[config.mk]
export PLATFORM = ihp-sg13g2
export DESIGN_NAME = fp_addsub_pipe
export DESIGN_NICKNAME = d
export VERILOG_FILES = /design/src/rtl/fp_addsub_pipe.sv
export SDC_FILE = /design/constraint.sdc
export NUM_CORES = 1
export LEC_CHECK = 0
export BUFFER_PORTS_ARGS = -buffer_cell sg13g2_buf_2
export CORE_AREA = 20 20 230 233
export CTS_BUF_LIST = sg13g2_buf_4
export DETAILED_ROUTE_END_ITERATION = 6
export DIE_AREA = 0 0 250 253
export PLACE_DENSITY_LB_ADDON = 0.15
export SYNTH_ARGS = -nofsm -noshare
export SYNTH_HDL_FRONTEND = slang
export SYNTH_SLANG_ARGS = --single-unit
[constraint.sdc]
create_clock -name clk -period 4.3 [get_ports clk]
set_input_delay 0.86 -clock clk [delete_from_list [all_inputs] [get_ports clk]]
set_output_delay 0.86 -clock clk [all_outputs]
set_load 0.02 [all_outputs]
[src/rtl/fp_addsub_pipe.sv]
// Pipelined floating-point add/subtract: unpack -> align -> add -> normalise/round, RNE with FTZ.
// Four register stages; the whole pipe stalls together while a result waits on out_ready.
module fp_addsub_pipe #(
  parameter  int EXP_W = 5,
  parameter  int MAN_W = 10,
  localparam int FP_W  = 1 + EXP_W + MAN_W
) (
  input  logic            clk,
  input  logic            reset,
  input  logic            in_valid,
  output logic            in_ready,
  input  logic            op,
  input  logic [FP_W-1:0] a,
  input  logic [FP_W-1:0] b,
  output logic            out_valid,
  input  logic            out_ready,
  output logic [FP_W-1:0] result,
  output logic [3:0]      flags
);
  localparam int AW   = MAN_W + 4;          // {hidden, frac, G, R, S}
  localparam int SW   = MAN_W + 5;          // plus carry
  localparam int LZ_W = $clog2(AW + 1);
  localparam int EW2  = EXP_W + 2;          // signed exponent with headroom both ways
  localparam logic [EXP_W-1:0]      EXP_ONES  = '1;
  localparam logic [EXP_W-1:0]      FAR_SHIFT = EXP_W'(MAN_W + 3);
  localparam logic signed [EW2-1:0] EXP_MAX   = EW2'(2**EXP_W - 1);
  localparam logic [FP_W-1:0]       QNAN      = {1'b0, EXP_ONES, 1'b1, {(MAN_W-1){1'b0}}};

  logic advance;
  assign advance  = !out_valid || out_ready;
  assign in_ready = advance;

  // ---------------- S1: unpack / classify ----------------
  logic [EXP_W-1:0] a_exp, b_exp;
  logic [MAN_W-1:0] a_frac, b_frac;
  assign a_exp  = a[FP_W-2:MAN_W];
  assign b_exp  = b[FP_W-2:MAN_W];
  assign a_frac = a[MAN_W-1:0];
  assign b_frac = b[MAN_W-1:0];

  logic             v1, s1_sa, s1_sb, s1_nan, s1_inf_a, s1_inf_b;
  logic [EXP_W-1:0] s1_ea, s1_eb;
  logic [MAN_W-1:0] s1_fa, s1_fb;

  always_ff @(posedge clk or posedge reset) begin
    if (reset) begin
      v1       <= 1'b0;
      s1_sa    <= 1'b0;
      s1_sb    <= 1'b0;
      s1_ea    <= '0;
      s1_eb    <= '0;
      s1_fa    <= '0;
      s1_fb    <= '0;
      s1_nan   <= 1'b0;
      s1_inf_a <= 1'b0;
      s1_inf_b <= 1'b0;
    end else if (advance) begin
      v1       <= in_valid;
      s1_sa    <= a[FP_W-1];
      s1_sb    <= b[FP_W-1] ^ op;
      s1_ea    <= a_exp;
      s1_eb    <= b_exp;
      // Subnormals flush to zero; clearing the fraction keeps the magnitude compare honest.
      s1_fa    <= (a_exp == '0) ? '0 : a_frac;
      s1_fb    <= (b_exp == '0) ? '0 : b_frac;
      s1_nan   <= (a_exp == EXP_ONES && a_frac != '0) || (b_exp == EXP_ONES && b_frac != '0);
      s1_inf_a <= (a_exp == EXP_ONES && a_frac == '0);
      s1_inf_b <= (b_exp == EXP_ONES && b_frac == '0);
    end
  end

  // ---------------- S2: swap / align ----------------
  logic             a_big, sl, ss, spec_inv;
  logic [EXP_W-1:0] el, es, ediff;
  logic [MAN_W-1:0] fl, fs;
  logic [AW-1:0]    ms_raw, ms_al;
  logic [2*AW-1:0]  ms_ext;
  logic [FP_W-1:0]  spec_val;

  always_comb begin
    a_big  = {s1_ea, s1_fa} >= {s1_eb, s1_fb};
    sl     = a_big ? s1_sa : s1_sb;
    ss     = a_big ? s1_sb : s1_sa;
    el     = a_big ? s1_ea : s1_eb;
    es     = a_big ? s1_eb : s1_ea;
    fl     = a_big ? s1_fa : s1_fb;
    fs     = a_big ? s1_fb : s1_fa;
    ediff  = el - es;
    ms_raw = {es != '0, fs, 3'b000};
    ms_ext = {ms_raw, {AW{1'b0}}} >> ediff;
    if (ediff >= FAR_SHIFT)
      ms_al = {{(AW-1){1'b0}}, |ms_raw};
    else
      ms_al = {ms_ext[2*AW-1:AW+1], ms_ext[AW] | (|ms_ext[AW-1:0])};

    spec_inv = 1'b0;
    if (s1_nan) begin
      spec_val = QNAN;
    end else if (s1_inf_a && s1_inf_b && (s1_sa != s1_sb)) begin
      spec_val = QNAN;
      spec_inv = 1'b1;
    end else if (s1_inf_a) begin
      spec_val = {s1_sa, EXP_ONES, {MAN_W{1'b0}}};
    end else begin
      spec_val = {s1_sb, EXP_ONES, {MAN_W{1'b0}}};
    end
  end

  logic             v2, s2_sl, s2_ss, s2_spec, s2_spec_inv;
  logic [EXP_W-1:0] s2_el;
  logic [AW-1:0]    s2_ml, s2_ms;
  logic [FP_W-1:0]  s2_spec_val;

  always_ff @(posedge clk or posedge reset) begin
    if (reset) begin
      v2          <= 1'b0;
      s2_sl       <= 1'b0;
      s2_ss       <= 1'b0;
      s2_el       <= '0;
      s2_ml       <= '0;
      s2_ms       <= '0;
      s2_spec     <= 1'b0;
      s2_spec_inv <= 1'b0;
      s2_spec_val <= '0;
    end else if (advance) begin
      v2          <= v1;
      s2_sl       <= sl;
      s2_ss       <= ss;
      s2_el       <= el;
      s2_ml       <= {el != '0, fl, 3'b000};
      s2_ms       <= ms_al;
      s2_spec     <= s1_nan || s1_inf_a || s1_inf_b;
      s2_spec_inv <= spec_inv;
      s2_spec_val <= spec_val;
    end
  end

  // ---------------- S3: add / subtract ----------------
  logic             v3, s3_sign, s3_zsign, s3_spec, s3_spec_inv;
  logic [EXP_W-1:0] s3_exp;
  logic [SW-1:0]    s3_sum;
  logic [FP_W-1:0]  s3_spec_val;

  always_ff @(posedge clk or posedge reset) begin
    if (reset) begin
      v3          <= 1'b0;
      s3_sign     <= 1'b0;
      s3_zsign    <= 1'b0;
      s3_exp      <= '0;
      s3_sum      <= '0;
      s3_spec     <= 1'b0;
      s3_spec_inv <= 1'b0;
      s3_spec_val <= '0;
    end else if (advance) begin
      v3          <= v2;
      s3_sign     <= s2_sl;
      s3_zsign    <= s2_sl & s2_ss;   // only (-0)+(-0) yields a negative exact zero
      s3_exp      <= s2_el;
      s3_sum      <= (s2_sl != s2_ss) ? ({1'b0, s2_ml} - {1'b0, s2_ms})
                                      : ({1'b0, s2_ml} + {1'b0, s2_ms});
      s3_spec     <= s2_spec;
      s3_spec_inv <= s2_spec_inv;
      s3_spec_val <= s2_spec_val;
    end
  end

  // ---------------- S4: normalise / round ----------------
  function automatic logic [LZ_W-1:0] lzc(input logic [AW-1:0] x);
    logic found;
    lzc   = '0;
    found = 1'b0;
    for (int i = AW - 1; i >= 0; i--) begin
      if (!found) begin
        if (x[i]) found = 1'b1;
        else      lzc   = lzc + LZ_W'(1);
      end
    end
  endfunction

  logic [LZ_W-1:0]       lz;
  logic [AW-1:0]         norm;
  logic signed [EW2-1:0] exp_base, exp_n, exp_r;
  logic [MAN_W:0]        mant;
  logic [MAN_W+1:0]      mant_r;
  logic [MAN_W-1:0]      frac_r;
  logic                  g, r, st, inc;
  logic [FP_W-1:0]       res_n;
  logic [3:0]            flg_n;

  always_comb begin
    lz       = lzc(s3_sum[AW-1:0]);
    exp_base = {2'b00, s3_exp};
    if (s3_sum[SW-1]) begin
      norm  = {s3_sum[SW-1:2], s3_sum[1] | s3_sum[0]};
      exp_n = exp_base + EW2'(1);
    end else begin
      norm  = s3_sum[AW-1:0] << lz;
      exp_n = exp_base - EW2'(lz);
    end
    mant   = norm[AW-1:3];
    g      = norm[2];
    r      = norm[1];
    st     = norm[0];
    inc    = g & (r | st | mant[0]);
    mant_r = {1'b0, mant} + (MAN_W+2)'(inc);
    exp_r  = exp_n + EW2'(mant_r[MAN_W+1]);
    frac_r = mant_r[MAN_W+1] ? mant_r[MAN_W:1] : mant_r[MAN_W-1:0];

    flg_n = 4'b0000;
    if (s3_spec) begin
      res_n = s3_spec_val;
      flg_n = {s3_spec_inv, 3'b000};
    end else if (s3_sum == '0) begin
      res_n = {s3_zsign, {(FP_W-1){1'b0}}};
    end else if (exp_n[EW2-1] || exp_n == '0) begin
      res_n = {s3_sign, {(FP_W-1){1'b0}}};
      flg_n = 4'b0011;
    end else if (exp_r >= EXP_MAX) begin
      res_n = {s3_sign, EXP_ONES, {MAN_W{1'b0}}};
      flg_n = 4'b0101;
    end else begin
      res_n = {s3_sign, exp_r[EXP_W-1:0], frac_r};
      flg_n = {3'b000, g | r | st};
    end
  end

  always_ff @(posedge clk or posedge reset) begin
    if (reset) begin
      out_valid <= 1'b0;
      result    <= '0;
      flags     <= '0;
    end else if (advance) begin
      out_valid <= v3;
      result    <= res_n;
      flags     <= flg_n;
    end
  end

endmodule

# Word level (Yosys, flattened, before mapping)
# Cells that the tools add are included.
[totals]
out_inout_bits = 22
input_bits = 37
reg_bits = 149
[classes]
reduce_logical = 24
mux = 78
n_bitwise = 9
n_eq_ne = 4
addsub = 20
shifts = 2
n_lt_le_gt_ge = 3
[op_table]
columns = ["cell", "n"]
rows = [
  ["2-to-1 mux 4 bit", 27],
  ["2-to-1 mux 16 bit", 5],
  ["adder 4 x 1 -> 4 bit (second input constant)", 13],
  ["2-to-1 mux 10 bit", 5],
  ["2-to-1 mux 15 bit", 3],
  ["2-to-1 mux 1 bit", 30],
  ["2-to-1 mux 14 bit", 2],
  ["right shift 28 x 5 -> 28 bit", 1],
  ["zero test 10 bit", 2],
  ["nonzero test 10 bit", 2],
  ["adder 14 x 14 -> 15 bit", 1],
  ["greater-or-equal comparator 15 bit", 1],
  ["zero test 15 bit", 1],
  ["subtractor 14 x 14 -> 15 bit", 1],
  ["OR reduction 14 bit", 1],
  ["left shift 14 x 4 -> 14 bit", 1],
  ["adder 11 x 1 -> 12 bit", 1],
  ["OR reduction 11 bit", 1],
  ["== test 5 bit (second input constant)", 2],
  ["zero test 5 bit", 2],
  ["2-to-1 mux 5 bit", 2],
  ["nonzero test 5 bit", 2],
  ["2-to-1 mux 3 bit", 3],
  ["adder 7 x 1 -> 7 bit", 1],
  ["14 further kinds", 30],
]

# Logic depth before layout (Yosys ltp)
# Gate-level depths: netlist (run 1).
[logic_depth]
ltp_word = 52
ltp_mapped = 18

# Least setup slack after synthesis (run 1)
# OpenSTA, ideal clock, no wires.
[synth_path]
path_type = "reg-to-reg"
start = "register s3_sum[10]"
end = "register result[9]"
arrival_time_ns = 2.197
t_required_ns = 4.177
path_slack_ns = 1.980
path_stages_with_launch = 18
setup_ns = 0.123
synth_period_minus_slack_ns = 2.320
path_buffers = 5
cell_sequence = "dfrbpq_1 -> buf_8 -> nor4_2 -> and2_1 -> buf_4 -> nand2b_2 -> buf_4 -> a21oi_1 -> nand3_1 -> a221oi_1 -> o21ai_1 -> a21o_1 -> buf_4 -> or2_2 -> or4_1 -> nand4_1 -> buf_8 -> o21ai_1"
[synth_between]
elab_chain_cells = 44
word_cells_on_any_way = 61
classes_between = "add/sub: 13; order compare: 1; shift: 1; mux: 40; bitwise: 3; reduce/logical: 3"
[synth_rtl]
columns = ["item", "line", "rtl"]
rows = [
  ["start, declared", "141", "logic [SW-1:0] s3_sum;"],
  ["start signal, assigned", "159", "s3_sum <= (s2_sl != s2_ss) ? ({1'b0, s2_ml} - {1'b0, s2_ms})"],
  ["2-to-1 mux 4 bit", "174", "if (x[i]) found = 1'b1;"],
  ["2-to-1 mux 4 bit", "173", "if (!found) begin"],
  ["adder 4 x 1 -> 4 bit", "175", "else lzc = lzc + LZ_W'(1);"],
  ["2-to-1 mux 4 bit", "174", ""],
  ["2-to-1 mux 4 bit", "173", ""],
  ["adder 4 x 1 -> 4 bit", "175", ""],
  ["2-to-1 mux 4 bit", "174", ""],
  ["2-to-1 mux 4 bit", "173", ""],
  ["[... 28 more ...]", "-", ""],
  ["AND 1 bit", "204", "inc = g & (r | st | mant[0]);"],
  ["adder 11 x 1 -> 12 bit", "205", "mant_r = {1'b0, mant} + (MAN_W+2)'(inc);"],
  ["adder 7 x 1 -> 7 bit", "206", "exp_r = exp_n + EW2'(mant_r[MAN_W+1]);"],
  ["greater-or-equal comparator 7 x 6 -> 1 bit", "218", "end else if (exp_r >= EXP_MAX) begin"],
  ["2-to-1 mux 15 bit", "218", ""],
  ["2-to-1 mux 15 bit", "215", "end else if (exp_n[EW2-1] || exp_n == '0) begin"],
  ["2-to-1 mux 16 bit *", "213", "end else if (s3_sum == '0) begin"],
  ["2-to-1 mux 16 bit *", "210", "if (s3_spec) begin"],
  ["end signal, assigned", "234", "result <= res_n;"],
  ["end, declared", "17", "output logic [FP_W-1:0] result,"],
]
# Every way passes the cells marked *; elsewhere a longest branch is shown, timed or not.
# A chain may end at the register's enable or synchronous reset.

# Worst setup path after layout (run 1)
[layout_path]
start = "register s3_sum[12]"
end = "register result[7]"
[layout_between]
elab_chain_cells = 50
word_cells_on_any_way = 69
classes_between = "add/sub: 15; order compare: 1; shift: 1; mux: 46; bitwise: 3; reduce/logical: 3"
[layout_rtl]
columns = ["item", "line"]
rows = [
  ["2-to-1 mux 4 bit", "174"],
  ["2-to-1 mux 4 bit", "173"],
  ["adder 4 x 1 -> 4 bit", "175"],
  ["2-to-1 mux 4 bit", "174"],
  ["2-to-1 mux 4 bit", "173"],
  ["adder 4 x 1 -> 4 bit", "175"],
  ["2-to-1 mux 4 bit", "174"],
  ["2-to-1 mux 4 bit", "173"],
  ["[... 34 more ...]", "-"],
  ["AND 1 bit", "204"],
  ["adder 11 x 1 -> 12 bit", "205"],
  ["adder 7 x 1 -> 7 bit", "206"],
  ["greater-or-equal comparator 7 x 6 -> 1 bit", "218"],
  ["2-to-1 mux 15 bit", "218"],
  ["2-to-1 mux 15 bit", "215"],
  ["2-to-1 mux 16 bit *", "213"],
  ["2-to-1 mux 16 bit *", "210"],
]
# Marks and branches as above.

==> results.sh, run 1 <==
export IMPL_peakVddDrop_uv=3380
export IMPL_fp_dieArea_sq_um=63300
export IMPL_synth_cells=1261
export IMPL_finalCritPeriodShare=0.785
export IMPL_metal4WireLength_mm=1.04
export IMPL_grt_pass1_vias=9162
export IMPL_fin_cells=1339
export IMPL_fillerInstances=2788
export IMPL_antenna_cells=0
export IMPL_layout_commonest_cell="nand2_1"
export IMPL_drv_cap=0
export IMPL_hold_path_class="reg -> reg"
export IMPL_yosys_register_bits=123
export IMPL_antenna_found_initial=0
export IMPL_endpoint_kind="flop"
export IMPL_numPortBuffers=58
export IMPL_syn_to_final_growth_pct=5.13
export IMPL_worst_pin_slew_ps=425
export IMPL_critPathKind="reg -> reg"
export IMPL_worst_slack_ps=924
export IMPL_synth_avg_cell_area_sq_um=13.8
export IMPL_post_cts_resized=0
export IMPL_max_freq_ghz=0.296
export IMPL_wl_per_cell_um=27.7
export IMPL_fin_tns_setup_ps=0
export IMPL_r2r_start="s3_sum[12]"
export IMPL_start_util=0.398
export IMPL_layout_drive_gt1_share=0.0941
export IMPL_pre_cts_slack_ps=1030
export IMPL_drt_pass1_iterations=4
export IMPL_cts_htree_levels=5
export IMPL_insertion_delay_ps=390
export IMPL_synth_comb_area_leader="simple AND/OR/NAND/NOR gates"
export IMPL_cts_setup_buffers=0
export IMPL_synthFlopType="dfrbpq_1"
export IMPL_cts_root_buf="buf_4"
export IMPL_drv_fanout=1
export IMPL_nWellTaps=0
export IMPL_routed_wl_mm=37.1
export IMPL_status="complete, but fails checks"
export IMPL_slew_headroom=0.830
export IMPL_netlist_area_sq_um=17400
export IMPL_grtUsageTotal=0.0776
export IMPL_dp_hpwl_mm=29.0
export IMPL_cts_hold_buf=0
export IMPL_grt_max_degree=17
export IMPL_worstSetupStartpoint="s3_sum[12]"
export IMPL_hold_violations=0
export IMPL_wl_metal3_mm=17.2
export IMPL_ys_types=38
export IMPL_rows=55
export IMPL_cts_tree="built"
export IMPL_mostFrequentLayoutCells="142 x nand2_1, 141 x o21ai_1, 123 x dfrbpq_1"
export IMPL_die_h_um=253
export IMPL_drc=0
export IMPL_clock_sinks=123
export IMPL_grt_pass1_wl_mm=59.1
export IMPL_synth_area_mux_share=0.0789
export IMPL_cts_buffer_depth=3
export IMPL_setup_violations_final=0
export IMPL_routabilityCongestion=0.518
export IMPL_yosysWarnings=1
export IMPL_rsz0062_at_grt="no"
export IMPL_vias_per_cell=6.73
export IMPL_nets=1373
export IMPL_clock_skew_ps=14.1
export IMPL_synth_compound_area_frac=0.195
export IMPL_required_ps=4550
export IMPL_dp_cells=1285
export IMPL_ys_seq_area_frac=0.347
export IMPL_die_w_um=250
export IMPL_postSynthNetCount=1298
export IMPL_synthXorXnorAreaFrac=0.0410
export IMPL_power_density_nw_per_um2=381
export IMPL_crit_arrival_ps=3630
export IMPL_grt_ovfl_total=0
export IMPL_vias=9006
export IMPL_violations="fanout limit"
export IMPL_clk_pin_slew_worst_paths_ps=40
export IMPL_detail_route_wirelength_metal2_mm=18.9
export IMPL_crit_fanout=8
export IMPL_min_delay_start="result[1]"
export IMPL_slew_viol_final=0
export IMPL_synth_simple_area_share=0.252
export IMPL_ant_nets=0
export IMPL_core_sq_um=43600
export IMPL_boundaryPins=59
export IMPL_drtIter0Drc=473
export IMPL_post_route_min_period_ps=3380
export IMPL_p_leak_nw=1650
export IMPL_cts_buffers=49
export IMPL_crit_path_start_kind="flop"
[synthesized netlist by cell type, types with 8 or more instances]
library cell	number	area share
nor2b_1	33	0.017
and3_1	8	0.0059
a21oi_1	90	0.047
xnor2_1	33	0.028
nor3_1	27	0.014
o21ai_1	141	0.074
mux2_1	44	0.046
nor4_1	34	0.021
buf_1	98	0.041
inv_1	77	0.024
a22oi_1	41	0.026
nand2b_1	37	0.019
and2_1	20	0.010
a221oi_1	32	0.027
nand3_1	35	0.018
or2_1	17	0.0089
xor2_1	16	0.013
nand2_1	142	0.059
a21o_1	28	0.020
dfrbpq_1	123	0.35
nor2_1	82	0.034
buf_2	23	0.012
mux4_1	15	0.033
nand3b_1	9	0.0066
nand4_1	13	0.0082
[final cells by class]
cell class | instances | area (sq um) | share of cell area
Inverter | 77 | 419 | 0.0230
Clock inverter | 5 | 27.2 | 0.00149
Multi-Input combinational cell | 932 | 9850 | 0.540
Sequential cell | 123 | 6030 | 0.330
Timing Repair Buffer | 153 | 1220 | 0.0666
Clock buffer | 49 | 711 | 0.0390
[registers in the layout (all words and copies together), names as in the netlist, 10 cells and up]
signal  cells
s2_ms      14
s1_fa      10
s2_ml      11
result     16
s1_fb      10
s3_sum     15
[metrics by stage]
step | power, mW | util | hold slack, ps | cell area, sq um
after global placement | 6.19 | 0.402 | 273 | 17500
after floorplan | 5.42 | - | 262 | 17400
after CTS | 6.97 | 0.418 | 288 | 18200
after detailed placement | 6.20 | 0.402 | 277 | 17500
after global routing | 7.48 | 0.418 | 295 | 18200
final | 6.95 | 0.418 | 282 | 18200
[critical path, stage by stage (launching register included)]
cell      delay (ps)
dfrbpq_1         270
inv_1            130
a221oi_1         400
buf_1            230
buf_1            170
inv_1            120
and4_1           120
nor4_2           210
a21oi_2          120
o21ai_1          200
and3_1           180
nand4_1          350
nand4_1          140
nand4_1          270
buf_1            210
o21ai_1          120
[cell families (layout without fill, tap and decap cells)]
kind of cell | Yosys count | in the layout
AND/OR/NAND/NOR | 490 | 490
AO/OA/AOI/OAI | 334 | 334
buffers and inverters | 206 | 284
flip-flops | 123 | 123
multiplexers | 59 | 59
XOR/XNOR | 49 | 49
[worst paths after layout]
path	end	slack, ps	depth (start not counted)
worst min register to register	result[1]	280	2
worst max-delay path	result[7]	920	15
worst max register to register	result[7]	920	15
max in group asynchronous	s3_sum[3]	2560	6
worst min-delay path	result[1]	280	2
min in group asynchronous	out_valid	790	2
[routing by layer]
metal   part of all wire  vias to the layer above  track usage
Metal1                 -                     4661            -
Metal2              0.51                     4150        0.185
Metal3              0.46                      195        0.130
Metal4             0.028                        0     0.000204
Metal5                 0                        -            0
[where the power goes]
part           total, mW  switching (mW)  internal [mW]
sequential          2.49           0.312           2.17
clock              0.749           0.329          0.418
combinational       3.71            2.14           1.58
No activity file was read; power rests on OpenSTA's default activity.
==> run 2: changes to the inputs <==
--- a/config.mk
+++ b/config.mk
@@ -5,11 +5,12 @@
 export SDC_FILE = /design/constraint.sdc
 export NUM_CORES = 1
 export LEC_CHECK = 0
+export ABC_AREA = 1
 export BUFFER_PORTS_ARGS = -buffer_cell sg13g2_buf_2
-export CORE_AREA = 20 20 230 233
+export CORE_AREA = 20 20 213 216
 export CTS_BUF_LIST = sg13g2_buf_4
 export DETAILED_ROUTE_END_ITERATION = 6
-export DIE_AREA = 0 0 250 253
+export DIE_AREA = 0 0 233 236
 export PLACE_DENSITY_LB_ADDON = 0.15
 export SYNTH_ARGS = -nofsm -noshare
 export SYNTH_HDL_FRONTEND = slang
==> constraint.sdc (replaced) <==
create_clock -name clk -period 3.3 [get_ports clk]
set_input_delay 0.66 -clock clk [delete_from_list [all_inputs] [get_ports clk]]
set_output_delay 0.66 -clock clk [all_outputs]
set_load 0.02 [all_outputs]
==> results.sh, run 2 <==
export IMPL_status="complete, but fails checks"
export IMPL_violations="fanout limit, setup timing"
export IMPL_endpoint_kind="flop"
export IMPL_fin_util=0.487
export IMPL_min_delay_start="v3"
export IMPL_ant_nets=0
export IMPL_finalCritPeriodShare=1.13
export IMPL_boundaryPins=59
export IMPL_grt_busiest_layer="Metal2"
export IMPL_grtUsageTotal=0.0767
export IMPL_netlist_area_sq_um=14700
export IMPL_nets=1573
export IMPL_yosys_area_top_type="dfrbpq_1"
export IMPL_synth_area_leaders="dfrbpq_1 41%, o21ai_1 11%, nand2_1 10%"
export IMPL_hold_violations=0
export IMPL_die_w_um=233
export IMPL_cts_tree="built"
export IMPL_drc=0
export IMPL_fin_hold_ws_ps=286
export IMPL_yosysTopAreaCellShare=0.409
export IMPL_crit_fanout=6
export IMPL_routed_wl_mm=31.4
export IMPL_syn_to_final_growth_pct=22.9
export IMPL_drv_cap=0
export IMPL_wl_per_cell_um=20.4
export IMPL_crit_path_start_kind="flop"
export IMPL_drtIter0Drc=321
export IMPL_worst_slack_ps=-425
export IMPL_grt_pass1_wl_mm=51.1
export IMPL_yosysWarnings=1
export IMPL_post_route_min_period_ps=3730
export IMPL_wl_metal3_mm=13.8
export IMPL_cp_slowest_cell="dfrbpq_2"
export IMPL_peakVddDrop_uv=10900
export IMPL_slew_headroom=0.875
export IMPL_top_register="result"
export IMPL_worstSetupStartpoint="s3_sum[12]"
export IMPL_vias_per_cell=5.61
export IMPL_antenna_found_initial=0
export IMPL_crit_family="simple AND/OR/NAND/NOR gates"
export IMPL_synth_most_common_cell="nand2_1"
export IMPL_required_ps=3560
export IMPL_antenna_cells=0
export IMPL_core_sq_um=37100
export IMPL_layout_drive_gt1_share=0.122
export IMPL_slowest_delay_ps=200
export IMPL_slew_viol_final=0
export IMPL_fin_tns_setup_ps=-6730
export IMPL_numPortBuffers=58
export IMPL_vias=8630
export IMPL_critPathBufInv=8
export IMPL_dp_cells=1370
export IMPL_globalRoutemetal3Util=0.123
export IMPL_cts_hold_buf=0
export IMPL_cts_buffers=49
export IMPL_gr_usage_metal2=0.192
export IMPL_r2r_start="s3_sum[12]"
export IMPL_grt_ovfl_total=0
export IMPL_nWellTaps=0
export IMPL_layout_commonest_cell="buf_1"
export IMPL_drt_pass1_iterations=4
export IMPL_grt_max_degree=17
export IMPL_insertion_delay_ps=380
export IMPL_p_leak_nw=1260
export IMPL_synthFlopType="dfrbpq_1"
export IMPL_metal4_usage=0
export IMPL_die_h_um=236
export IMPL_detail_route_wirelength_metal2_mm=16.5
export IMPL_max_freq_ghz=0.268
export IMPL_worst_pin_slew_ps=312
export IMPL_cts_root_buf="buf_4"
export IMPL_power_density_nw_per_um2=466
export IMPL_synth_cells=1160
export IMPL_synth_avg_cell_area_sq_um=12.7
export IMPL_hold_path_class="reg -> reg"
export IMPL_ys_seq_area_frac=0.409
export IMPL_drv_fanout=1
export IMPL_start_util=0.397
export IMPL_largest_reg_flops=16
export IMPL_mostFrequentLayoutCells="299 x buf_1, 186 x nand2_1, 172 x o21ai_1"
export IMPL_cts_buffer_depth=3
export IMPL_clk_pin_slew_worst_paths_ps=40
export IMPL_crit_arrival_ps=3990
export IMPL_rows=51
export IMPL_reg_top3="result (16), s3_sum (15), s2_ms (14)"
export IMPL_metal4WireLength_mm=1.00
export IMPL_routabilityCongestion=0.537
export IMPL_dp_hpwl_mm=23.6
export IMPL_yosys_register_bits=123
export IMPL_ys_types=32
export IMPL_cts_htree_levels=5
export IMPL_fp_dieArea_sq_um=55000
export IMPL_critPathKind="reg -> reg"
export IMPL_fin_cells=1539
export IMPL_postSynthNetCount=1197
export IMPL_grt_pass1_vias=8622
export IMPL_synthTopCellsByCount="208 x nand2_1, 172 x o21ai_1, 149 x inv_1, 127 x nor2_1, 123 x dfrbpq_1"
export IMPL_clock_sinks=123
export IMPL_rsz0062_at_grt="yes"
export IMPL_clock_skew_ps=15.0
export IMPL_setup_violations_final=18
run 2: changes by cell type in the layout (fill, tap and decap cells not counted), sizes merged, moves of 33 or more:
cell / change
nor4: -33
nor2: +47
inv: +74
buf: +228
nand2: +75
nand3: +35
mux2: -34
run 2: layer usage:
layer / vias to the layer above / part of all wire
Metal1: 4646 / -
Metal5: - / 0.0018
Metal2: 3811 / 0.53
Metal3: 168 / 0.44
Metal4: 5 / 0.032
run 2: path summary, 6_finish.rpt:
path                              end  slack (ps)  cells after the start
min                         out_valid         290                      1
min reg2reg                 out_valid         290                      1
max in group asynchronous   result[5]        1890                      5
max                        result[11]        -430                     41
max reg2reg                result[11]        -430                     41
min in group asynchronous    s2_el[0]         650                      2
run 2: repair_timing:
item / CTS / global route
setup buffers: 103 / 22
resized for setup: 17 / 28
pin swaps: 6 / 46
endpoints found under the setup margin: 18 / 19
hold endpoints to repair: 0 / 0
run 2: layout make-up:
cell class / instances / area (sq um)
inverters: 151 / 833
flip-flops and latches: 123 / 6030
repair buffers: 381 / 2960
clock inverters: 5 / 27.2
multi-input cells: 830 / 7530
clock buffers: 49 / 711
fillers: 2319 / 19000
run 2: cells by family after synthesis:
| logic type | count (synthesis) | share of synthesized area |
|---|---|---|
| xor+xnor | 31 | 0.0306 |
| flops | 123 | 0.409 |
| compound gates | 298 | 0.190 |
| buf+inv | 207 | 0.0875 |
| simple gates | 491 | 0.270 |
| mux | 10 | 0.0123 |
run 2: stage by stage:
step	power, mW	setup slack (ps)	area (sq um)
floorplan	5.97	-95.7	14700
CTS	8.34	-158	17900
finish	8.42	-425	18100
detailed placement	7.17	-198	16300
global route	9.18	-805	18100
global placement	7.16	-87.3	16300
run 2: power by group:
part | switching (mW) | internal, mW | total [mW]
registers | 0.283 | 2.86 | 3.14
logic | 2.57 | 1.76 | 4.32
clock network | 0.413 | 0.545 | 0.959
total | 3.26 | 5.16 | 8.42
==> run 3: changes to the inputs <==
==> constraint.sdc (replaced) <==
create_clock -name clk -period 4.75 [get_ports clk]
set_input_delay 0.95 -clock clk [delete_from_list [all_inputs] [get_ports clk]]
set_output_delay 0.95 -clock clk [all_outputs]
set_load 0.02 [all_outputs]
==> results.sh, run 3 (synthesized netlist as in run 2, its figures left out) <==
export IMPL_worst_pin_slew_ps=388
export IMPL_hold_violations=0
export IMPL_finalPower_mw=5.40
export IMPL_insertion_delay_ps=390
export IMPL_violations="fanout limit"
export IMPL_mostFrequentLayoutCells="208 x nand2_1, 172 x o21ai_1, 154 x inv_1"
export IMPL_antenna_cells=0
export IMPL_status="complete, but fails checks"
export IMPL_clk_pin_slew_worst_paths_ps=40
export IMPL_post_route_min_period_ps=4190
export IMPL_clock_skew_ps=22.2
export IMPL_boundaryPins=59
export IMPL_vias=7655
export IMPL_seqPwrFrac=0.405
export IMPL_grt_pass1_wl_mm=46.8
export IMPL_layout_drive_gt1_share=0.0997
export IMPL_largest_reg_flops=16
export IMPL_p_comb_frac=0.473
export IMPL_finalCritPeriodShare=0.882
export IMPL_setup_violations_final=0
export IMPL_drv_cap=0
export IMPL_p_clk_frac=0.123
export IMPL_fin_hold_ws_ps=279
export IMPL_drtIter0Drc=257
export IMPL_rsz0062_at_grt="no"
export IMPL_drv_fanout=1
export IMPL_routabilityCongestion=0.534
export IMPL_power_density_nw_per_um2=334
export IMPL_numPortBuffers=58
export IMPL_fin_tns_setup_ps=0
export IMPL_peakVddDrop_uv=8390
export IMPL_cp_slowest_cell="dfrbpq_1"
export IMPL_cts_tree="built"
export IMPL_slew_headroom=0.845
export IMPL_slew_viol_final=0
export IMPL_crit_arrival_ps=4450
export IMPL_cts_buffer_depth=3
export IMPL_core_sq_um=37100
export IMPL_crit_path_start_kind="flop"
export IMPL_nets=1338
export IMPL_cts_htree_levels=5
export IMPL_rows=51
export IMPL_hold_path_class="reg -> reg"
export IMPL_vias_per_cell=5.87
export IMPL_die_w_um=233
export IMPL_p_leak_nw=1360
export IMPL_slowest_delay_ps=220
export IMPL_grt_ovfl_total=0
export IMPL_drc=0
export IMPL_start_util=0.397
export IMPL_fp_dieArea_sq_um=55000
export IMPL_clock_sinks=123
export IMPL_required_ps=5010
export IMPL_grt_pass1_vias=8037
export IMPL_crit_fanout=8
export IMPL_cts_root_buf="buf_4"
export IMPL_die_h_um=236
export IMPL_worst_slack_ps=558
export IMPL_p_int_mw=3.30
export IMPL_max_freq_ghz=0.239
export IMPL_nWellTaps=0
export IMPL_power_switching_mw=2.10
export IMPL_dp_hpwl_mm=22.9
export IMPL_cts_hold_buf=0
export IMPL_grtUsageTotal=0.0706
export IMPL_cts_buffers=49
export IMPL_layout_commonest_cell="nand2_1"
export IMPL_crit_path_frequent_cell="nand2_2"
export IMPL_swShare=0.389
export IMPL_routed_wl_mm=28.5
export IMPL_grt_max_degree=17
export IMPL_reg_top3="result (16), s3_sum (15), s2_ms (14)"
export IMPL_drt_pass1_iterations=4
export IMPL_antenna_found_initial=0
export IMPL_wl_per_cell_um=21.8
export IMPL_endpoint_kind="flop"
export IMPL_syn_to_final_growth_pct=9.79
export IMPL_critPathKind="reg -> reg"
export IMPL_ant_nets=0
export IMPL_pre_cts_slack_ps=524
export IMPL_top_register="result"
run 3: critical path, delay by kind of cell (launching register included):
family / cells / cell delay (ps)
compound gates: 5 / 610
buf+inv: 5 / 520
flops: 1 / 220
simple gates: 24 / 2710
run 3: final timing paths:
kind / to / depth (start not counted) / start / slack (ps)
max in group asynchronous: s2_ml[6] / 7 / reset / 2860
worst min-delay path: out_valid / 1 / v3 / 280
min in group asynchronous: v2 / 2 / reset / 790
worst max register to register: flags[0] / 34 / s3_sum[11] / 560
worst max-delay path: flags[0] / 34 / s3_sum[11] / 560
worst min register to register: out_valid / 1 / v3 / 280
run 3: repair_timing:
item | in CTS | in global routing
setup buffers | 0 | 3
resized for setup | 0 | 0
endpoints found under the setup margin | 0 | 7
run 3: metrics by stage:
stage	cell area [sq um]	utilization	cells
after global routing	16200	0.435	1304
after global placement	15400	0.415	1247
after detailed placement	15400	0.415	1247
after CTS	16100	0.435	1301
after floorplan	14700	-	1160
final	16200	0.435	1304
run 3: power by group through the flow:
stage	logic, mW	clock network (mW)	registers [mW]
floorplan	1.96	0	2.18
global placement	2.56	0	2.20
detailed placement	2.57	0	2.20
CTS	2.58	0.676	2.19
global route	2.93	0.729	2.23
finish	2.55	0.662	2.18
run 3: area by class of cell:
type	count	area [sq um]
inverter	151	826
clock inverter	5	27.2
clock buffer	49	711
sequential	123	6030
fill	2409	20900
multi-input combinational	830	7400
timing repair buffer	146	1160
run 3: per-layer routing:
metal,routed length [um],up-vias,track usage
Metal5,0,-,0
Metal2,15200,3403,0.170
Metal1,-,4184,-
Metal3,13000,68,0.118
Metal4,330,0,0
